`src/rtl/ofs_fim_axis_tx_gen_if.sv`:
```
// Shared definitions for the AXIS transmit generator.
//   ofs_pcie_ss_cfg_pkg : default AXIS data/user widths of the PCIe subsystem.
//   pcie_ss_axis_if     : AXI-Stream bundle (tvalid, tready, tdata, tkeep, tlast,
//                         tuser_vendor) with source and sink modports.
package ofs_pcie_ss_cfg_pkg;
    parameter int TDATA_WIDTH = 512;
    parameter int TUSER_WIDTH = 10;
endpackage

interface pcie_ss_axis_if #(
    parameter int DATA_W = ofs_pcie_ss_cfg_pkg::TDATA_WIDTH,
    parameter int USER_W = ofs_pcie_ss_cfg_pkg::TUSER_WIDTH
);
    logic                  tvalid;
    logic                  tready;
    logic                  tlast;
    logic [DATA_W-1:0]     tdata;
    logic [DATA_W/8-1:0]   tkeep;
    logic [USER_W-1:0]     tuser_vendor;

    modport source (
        output tvalid, tlast, tdata, tkeep, tuser_vendor,
        input  tready
    );

    modport sink (
        input  tvalid, tlast, tdata, tkeep, tuser_vendor,
        output tready
    );
endinterface

```
`src/rtl/ofs_fim_axis_tx_gen.sv`:
```
// AXI-Stream transmit pattern generator.
// A start pulse in IDLE launches a job of pkt_count packets, each pkt_len beats
// long. Beat k of the job carries the 32-bit word (seed + k) replicated across
// the bus; the last beat of each packet may carry a partial tkeep.
//
// Ports:
//   clk, rst_n          clock, synchronous active-low reset
//   start               one-cycle job request (honoured only in IDLE)
//   pkt_len, pkt_count  beats per packet (0 acts as 1), packets per job
//   last_bytes          valid bytes on each tlast beat (0 = full beat)
//   seed                first data word of the job
//   busy, done          job in progress, one-cycle completion pulse
//   beat_cnt, stall_cnt accepted beats / stalled tvalid cycles
//   axis_m              AXIS source
//
// Build option: define OFS_FIM_AXIS_TX_GEN_STATS_EN to enable the beat/stall
// statistics counters; otherwise both ports read constant zero.
//
// State | meaning
// IDLE  | waiting for start
// SEND  | tvalid high, presenting beats
// GAP   | idle spacing between packets (GAP_CYCLES > 0 only)
// FIN   | job complete, done pulses on exit
module ofs_fim_axis_tx_gen #(
    parameter int TDATA_WIDTH = ofs_pcie_ss_cfg_pkg::TDATA_WIDTH,
    parameter int TUSER_WIDTH = ofs_pcie_ss_cfg_pkg::TUSER_WIDTH,
    parameter int GAP_CYCLES  = 0
) (
    input  logic                               clk,
    input  logic                               rst_n,
    input  logic                               start,
    input  logic [15:0]                        pkt_len,
    input  logic [15:0]                        pkt_count,
    input  logic [$clog2(TDATA_WIDTH/8)-1:0]   last_bytes,
    input  logic [31:0]                        seed,
    output logic                               busy,
    output logic                               done,
    output logic [31:0]                        beat_cnt,
    output logic [31:0]                        stall_cnt,
    pcie_ss_axis_if.source                     axis_m
);

    localparam int KEEP_W = TDATA_WIDTH / 8;
    localparam int LB_W   = $clog2(KEEP_W);
    localparam int WORDS  = TDATA_WIDTH / 32;
    localparam int GAP_W  = (GAP_CYCLES > 1) ? $clog2(GAP_CYCLES) : 1;

    typedef enum logic [1:0] {IDLE, SEND, GAP, FIN} state_t;

    state_t                  state;
    logic [15:0]             len_q;
    logic [15:0]             cnt_q;
    logic [LB_W-1:0]         lb_q;
    logic [31:0]             seed_q;
    logic [15:0]             beat_idx;
    logic [15:0]             pkt_idx;
    logic [31:0]             pat_idx;
    logic [GAP_W-1:0]        gap_cnt;
    logic                    tvalid_r;
    logic                    tlast_r;
    logic [TDATA_WIDTH-1:0]  tdata_r;
    logic [KEEP_W-1:0]       tkeep_r;

    logic                    xfer;
    logic                    pkt_final;
    logic                    next_last;
    logic [31:0]             next_pat;

    function automatic logic [TDATA_WIDTH-1:0] rep_word(input logic [31:0] w);
        return {WORDS{w}};
    endfunction

    function automatic logic [KEEP_W-1:0] keep_mask(input logic is_last,
                                                    input logic [LB_W-1:0] lb);
        logic [KEEP_W-1:0] m;
        m = '1;
        if (is_last && lb != '0) begin
            for (int i = 0; i < KEEP_W; i++) begin
                m[i] = (i < int'(lb));
            end
        end
        return m;
    endfunction

    assign xfer      = tvalid_r && axis_m.tready;
    // Comparing against count-1 keeps 65535-packet jobs inside 16 bits.
    assign pkt_final = (pkt_idx == cnt_q - 16'd1);
    assign next_last = (beat_idx + 16'd1 == len_q - 16'd1);
    assign next_pat  = pat_idx + 32'd1;

    always_ff @(posedge clk) begin
        if (!rst_n) begin
            state    <= IDLE;
            len_q    <= '0;
            cnt_q    <= '0;
            lb_q     <= '0;
            seed_q   <= '0;
            beat_idx <= '0;
            pkt_idx  <= '0;
            pat_idx  <= '0;
            gap_cnt  <= '0;
            tvalid_r <= 1'b0;
            tlast_r  <= 1'b0;
            tdata_r  <= '0;
            tkeep_r  <= '0;
            busy     <= 1'b0;
            done     <= 1'b0;
        end else begin
            done <= 1'b0;
            case (state)
                IDLE: begin
                    if (start) begin
                        len_q    <= (pkt_len == 16'd0) ? 16'd1 : pkt_len;
                        cnt_q    <= pkt_count;
                        lb_q     <= last_bytes;
                        seed_q   <= seed;
                        beat_idx <= '0;
                        pkt_idx  <= '0;
                        pat_idx  <= '0;
                        busy     <= 1'b1;
                        if (pkt_count == 16'd0) begin
                            state <= FIN;
                        end else begin
                            state    <= SEND;
                            tvalid_r <= 1'b1;
                            tdata_r  <= rep_word(seed);
                            tlast_r  <= (pkt_len <= 16'd1);
                            tkeep_r  <= keep_mask(pkt_len <= 16'd1, last_bytes);
                        end
                    end
                end
                SEND: begin
                    // Outputs only advance on a transfer, so they hold while stalled.
                    if (xfer) begin
                        pat_idx <= next_pat;
                        tdata_r <= rep_word(seed_q + next_pat);
                        if (tlast_r) begin
                            beat_idx <= '0;
                            tlast_r  <= (len_q == 16'd1);
                            tkeep_r  <= keep_mask(len_q == 16'd1, lb_q);
                            if (pkt_final) begin
                                state    <= FIN;
                                tvalid_r <= 1'b0;
                                tlast_r  <= 1'b0;
                            end else begin
                                pkt_idx <= pkt_idx + 16'd1;
                                if (GAP_CYCLES > 0) begin
                                    state    <= GAP;
                                    tvalid_r <= 1'b0;
                                    gap_cnt  <= GAP_W'(GAP_CYCLES - 1);
                                end
                            end
                        end else begin
                            beat_idx <= beat_idx + 16'd1;
                            tlast_r  <= next_last;
                            tkeep_r  <= keep_mask(next_last, lb_q);
                        end
                    end
                end
                GAP: begin
                    // Next packet's first beat is already staged on the outputs.
                    if (gap_cnt == '0) begin
                        state    <= SEND;
                        tvalid_r <= 1'b1;
                    end else begin
                        gap_cnt <= gap_cnt - 1'b1;
                    end
                end
                FIN: begin
                    state <= IDLE;
                    busy  <= 1'b0;
                    done  <= 1'b1;
                end
                default: state <= IDLE;
            endcase
        end
    end

    assign axis_m.tvalid       = tvalid_r;
    assign axis_m.tlast        = tlast_r;
    assign axis_m.tdata        = tdata_r;
    assign axis_m.tkeep        = tkeep_r;
    assign axis_m.tuser_vendor = {TUSER_WIDTH{1'b0}};

`ifdef OFS_FIM_AXIS_TX_GEN_STATS_EN
    logic [31:0] beat_cnt_r;
    logic [31:0] stall_cnt_r;

    always_ff @(posedge clk) begin
        if (!rst_n) begin
            beat_cnt_r  <= '0;
            stall_cnt_r <= '0;
        end else if (state == IDLE && start) begin
            beat_cnt_r  <= '0;
            stall_cnt_r <= '0;
        end else begin
            if (xfer && beat_cnt_r != '1) begin
                beat_cnt_r <= beat_cnt_r + 32'd1;
            end
            if (tvalid_r && !axis_m.tready && stall_cnt_r != '1) begin
                stall_cnt_r <= stall_cnt_r + 32'd1;
            end
        end
    end

    assign beat_cnt  = beat_cnt_r;
    assign stall_cnt = stall_cnt_r;
`else
    assign beat_cnt  = '0;
    assign stall_cnt = '0;
`endif

endmodule

```
`src/flat_wrapper.sv`:
```
// flat-port wrapper written by rule: the top's interface ports become plain ports
module ofs_fim_axis_tx_gen_flat 
#(
    parameter int TDATA_WIDTH = ofs_pcie_ss_cfg_pkg::TDATA_WIDTH,
    parameter int TUSER_WIDTH = ofs_pcie_ss_cfg_pkg::TUSER_WIDTH,
    parameter int GAP_CYCLES  = 0
)
  (clk, rst_n, start, pkt_len, pkt_count, last_bytes, seed, busy, done, beat_cnt, stall_cnt, axis_m_tvalid, axis_m_tlast, axis_m_tdata, axis_m_tkeep, axis_m_tuser_vendor, axis_m_tready);
  pcie_ss_axis_if #(.DATA_W(512), .USER_W(10)) axis_m_i ();
  input  logic clk;
  input  logic rst_n;
  input  logic start;
  input  logic [15:0] pkt_len;
  input  logic [15:0] pkt_count;
  input  logic [$clog2(TDATA_WIDTH/8)-1:0] last_bytes;
  input  logic [31:0] seed;
  output logic busy;
  output logic done;
  output logic [31:0] beat_cnt;
  output logic [31:0] stall_cnt;
  output wire logic [$bits(axis_m_i.tvalid)-1:0] axis_m_tvalid;
  output wire logic [$bits(axis_m_i.tlast)-1:0] axis_m_tlast;
  output wire logic [$bits(axis_m_i.tdata)-1:0] axis_m_tdata;
  output wire logic [$bits(axis_m_i.tkeep)-1:0] axis_m_tkeep;
  output wire logic [$bits(axis_m_i.tuser_vendor)-1:0] axis_m_tuser_vendor;
  input wire logic [$bits(axis_m_i.tready)-1:0] axis_m_tready;
  assign axis_m_tvalid = axis_m_i.tvalid;
  assign axis_m_tlast = axis_m_i.tlast;
  assign axis_m_tdata = axis_m_i.tdata;
  assign axis_m_tkeep = axis_m_i.tkeep;
  assign axis_m_tuser_vendor = axis_m_i.tuser_vendor;
  assign axis_m_i.tready = axis_m_tready;
  ofs_fim_axis_tx_gen #(.TDATA_WIDTH(TDATA_WIDTH), .TUSER_WIDTH(TUSER_WIDTH), .GAP_CYCLES(GAP_CYCLES)) u_core (.clk(clk), .rst_n(rst_n), .start(start), .pkt_len(pkt_len), .pkt_count(pkt_count), .last_bytes(last_bytes), .seed(seed), .busy(busy), .done(done), .beat_cnt(beat_cnt), .stall_cnt(stall_cnt), .axis_m(axis_m_i));
endmodule
```
`config.mk`:
```
export PLATFORM = asap7
export DESIGN_NAME = ofs_fim_axis_tx_gen_flat
export DESIGN_NICKNAME = d
export VERILOG_FILES = /design/src/rtl/ofs_fim_axis_tx_gen_if.sv /design/src/rtl/ofs_fim_axis_tx_gen.sv /design/src/flat_wrapper.sv
export SDC_FILE = /design/constraint.sdc
export NUM_CORES = 1
export LEC_CHECK = 0
export BUFFER_PORTS_ARGS = -buffer_cell BUFx4_ASAP7_75t_R
export CORE_AREA = 1 1 24.1 24.3
export CORNER = WC
export DETAILED_ROUTE_END_ITERATION = 16
export DIE_AREA = 0 0 25.1 25.3
export PLACE_DENSITY_LB_ADDON = 0.12
export SLEW_MARGIN = 20
export SYNTH_ARGS = -nofsm -noshare
export SYNTH_HDL_FRONTEND = slang
export SYNTH_SLANG_ARGS = --single-unit
export TNS_END_PERCENT = 10
```
`constraint.sdc`:
```
# times in ps, capacitances in fF
create_clock -name clk -period 1840 [get_ports clk]
set_input_delay 276 -clock clk [delete_from_list [all_inputs] [get_ports clk]]
set_output_delay 276 -clock clk [all_outputs]
set_load 1 [all_outputs]
```
==> flow_summary.toml <==
[synthesis]
netlist_area_um2 = 287
yosys.area_share.adder = 0.00827
synth_compound_area_frac = 0.245
synth_area_leaders = "DFFHQNx1 24%, BUFx2 20%, OA211x2 6.1%"
synth.top_cell.area_share = 0.240
synth_top_cell_by_area = "DFFHQNx1"
synth_comb_area_leader = "compound AO/OA/AOI/OAI gates"
synth_seq_area_share = 0.240
async_flop_share = 0
synthFlopType = "DFFHQNx1"
yosys.area_share.simple = 0.207
postSynthCellCount = 2620
synthXorXnorAreaFrac = 0.0637
yosysUniqueCellTypes = 45
ys_warn_count = 1
syn_area_per_cell_um2 = 0.110
ys_ff_latch = 236

[placed_design]
place_congestion = 0.611
dp_hpwl_um = 6370
io_buffer_count = 653

[power_and_ir_drop]
p_sw_mw = 0.118
p_int_mw = 0.273
pwr-share-seq = 0.356
ir_worst_vdd_uv = 675
powerDensity_nw_per_um2 = 1260
p_leak_nw = 4780
swShare = 0.299
power_frac_comb = 0.402
p_clk_frac = 0.242

[clock_network]
cts_tree = "built"
cts_setup_buffers = 0
cts_htree_levels = 1
holdBufCountCts = 0
clock_path_buffers = 3
clkTransAtPathRegs_ps = 23
cts_resized = 0
cts_buffers = 16
clock-sinks = 236
clk_latency_ps = 124
cts-root-buf = "BUFx8"

[timing]
period_needed_ps = 1050
finalCritPeriodShare = 0.571
max_freq_ghz = 0.952
finalHoldViolations = 0
rsz0062_at_grt = "no"
tns_ps = 0
slew_headroom = 0.259
tightest_slew_ps = 237
finalMaxSlewViolations = 0
clock_skew_ps = 11.8
finalSetupViolCount = 0
holdWs_ps = 78.3

[die]
die_y_um = 25.3
io-pin-count = 728
row_count = 86
core-area_um2 = 535
initial_utilization = 0.536
dieArea_um2 = 635
die_x_um = 25.1

[global_route]
grt_util_all_layers = 0.149
grt_pass1_wl_um = 12000
grt_max_degree = 117
grt-ovfl-total = 0
grt_pass1_vias = 20100

[worst_setup_path]
cp_max_fo = 32
required_ps = 1939
crit_type = "reg2reg"
end_kind = "register"
critPathArrivalTime_ps = 1149
max_stage_delay_ps = 111
startpoint_type = "register"
crit_path_top_delay_cell = "NAND2x1"
critical_path.cell_chain = "INVx1 > NAND2x1 > OR3x1 > BUFx2 > NAND2x1 > NAND2x1 > BUFx6f > BUFx2 > AO21x1 > BUFx2 > AO221x1 > OA211x2"

[routing]
vias = 22700
ant_nets = 0
wl_per_cell_um = 3.01
finalWirelength_um = 8320
drtPass1Iterations = 4
drc = 0
via_per_inst = 8.22
initialDrtViolationCount = 511

[layout]
fill_cells = 2851
area.growth.synth_to_final_pct = 8.95
antenna_cells = 0
fin_nets = 2658
drive_gt1_frac = 0.502

[status]
status = "finished clean"

[flow_run]
cap_violations = 0

[min_path]
hp-class = "reg2reg"
[path summary, 6_finish.rpt]
kind	from	to	slack [ps]	cells after the start
setup / recovery	u_core.state[0]	u_core.axis_m.tkeep[53]	790	12
hold / removal	u_core.axis_m.tkeep[8]	u_core.axis_m.tkeep[8]	78	1
setup reg to reg	u_core.state[0]	u_core.axis_m.tkeep[53]	790	12
hold reg to reg	u_core.axis_m.tkeep[8]	u_core.axis_m.tkeep[8]	78	1
[cells in the final DEF, fill, tap and decap left out, types with 4 or more instances in the layout]
cell and instances:
DFFHQNx1 236, OA31x2 13, INVx1 186, BUFx4f 6
AO22x1 8, NOR2x1 68, AOI21x1 16, AO32x1 19
AND3x1 96, AO221x1 21, XNOR2x2 88, BUFx2 17
AND5x1 16, OAI21x1 27, NAND2x1 113, OR3x1 80
AND2x2 94, BUFx5 4, OR4x1 49, TIELOx1 74
OA211x2 150, OR5x1 24, BUFx6f 5, BUFx16f 17
NAND3x1 10, BUFx4 652, OR2x2 39, OA22x2 4
AND4x1 25, XOR2x2 26, AO21x1 171, OA21x2 137
NOR3x1 13, AO31x2 9, AOI211x1 13, OAI22x1 18
MAJx2 15
[registers in the layout, indices dropped and copies added (netlist names), 16 cells and up]
register	cells
u_core.axis_m.tkeep	64
u_core.pat_idx	32
u_core.axis_m.tdata	32
u_core.pkt_idx	16
u_core.len_q	16
u_core.cnt_q	16
u_core.seed_q	32
u_core.beat_idx	16
[critical path: cells and delay by family, from the launching register on]
kind                   cells  cell delay [ps]
AOI/OAI and AO/OA          3              154
buffers and inverters      5              439
DFF                        1              108
and+or+nand+nor            4              297
[kinds of logic (layout without fill, tap and decap cells)]
kind of cell               after synthesis  after routing
xor gates and xnor gates               114            114
buffers and inverters                 1003            902
and+or+nand+nor                        631            631
adders and majority gates               17             17
AOI/OAI and AO/OA                      618            618
DFF                                    236            236
other                                    1             74
[stage by stage]
stage,worst slack [ps],std cells,util,area (um2),total power [mW]
2_1_floorplan,980,2693,-,290,0.260
3_3_place_gp,675,2720,0.568,304,0.301
3_5_place_dp,667,2722,0.568,304,0.302
4_1_cts,764,2750,0.579,310,0.395
5_1_grt,756,2764,0.585,313,0.406
6_report,790,2764,0.585,313,0.395
[metal layers]
layer / wire, um / track usage
M2: 2980 / 0.336
M3: 3720 / 0.282
M4: 1150 / 0.0613
M5: 469 / 0.0501
M6: 2 / 0
M7: 0 / 0
[power groups by stage]
stage	clock (mW)	sequential, mW	combinational [mW]
3_3_place_gp	0	0.144	0.156
6_report	0.0957	0.141	0.159
2_1_floorplan	0	0.142	0.118
4_1_cts	0.0963	0.141	0.157
5_1_grt	0.0997	0.141	0.165
3_5_place_dp	0	0.145	0.157
[synthesized netlist by cell type, drive strengths merged, types with 16 or more instances]
master,number
AO221,21
NOR2,68
NAND2,113
XNOR2,88
OR2,39
AO32,19
OA21,137
AND4,25
XOR2,26
AOI21,16
OR5,24
AO21,171
DFFHQN,236
OAI22,18
INV,188
OR4,50
AND2,94
OAI21,27
AND3,97
OR3,81
AND5,16
OA211,150
BUF,815
[layout make-up]
type | count | area, um2 | area share
tie cells | 74 | 3.24 | 0.0103
inverters | 188 | 8.25 | 0.0264
clock buffers | 25 | 5.90 | 0.0189
well taps | 172 | 5.02 | 0.0160
clock inverters | 3 | 0.219 | 0.000699
flip-flops and latches | 236 | 68.8 | 0.220
multi-input cells | 1380 | 150 | 0.481
repair buffers | 686 | 71.1 | 0.227
Note: power is estimated with default switching activity, not from simulation.
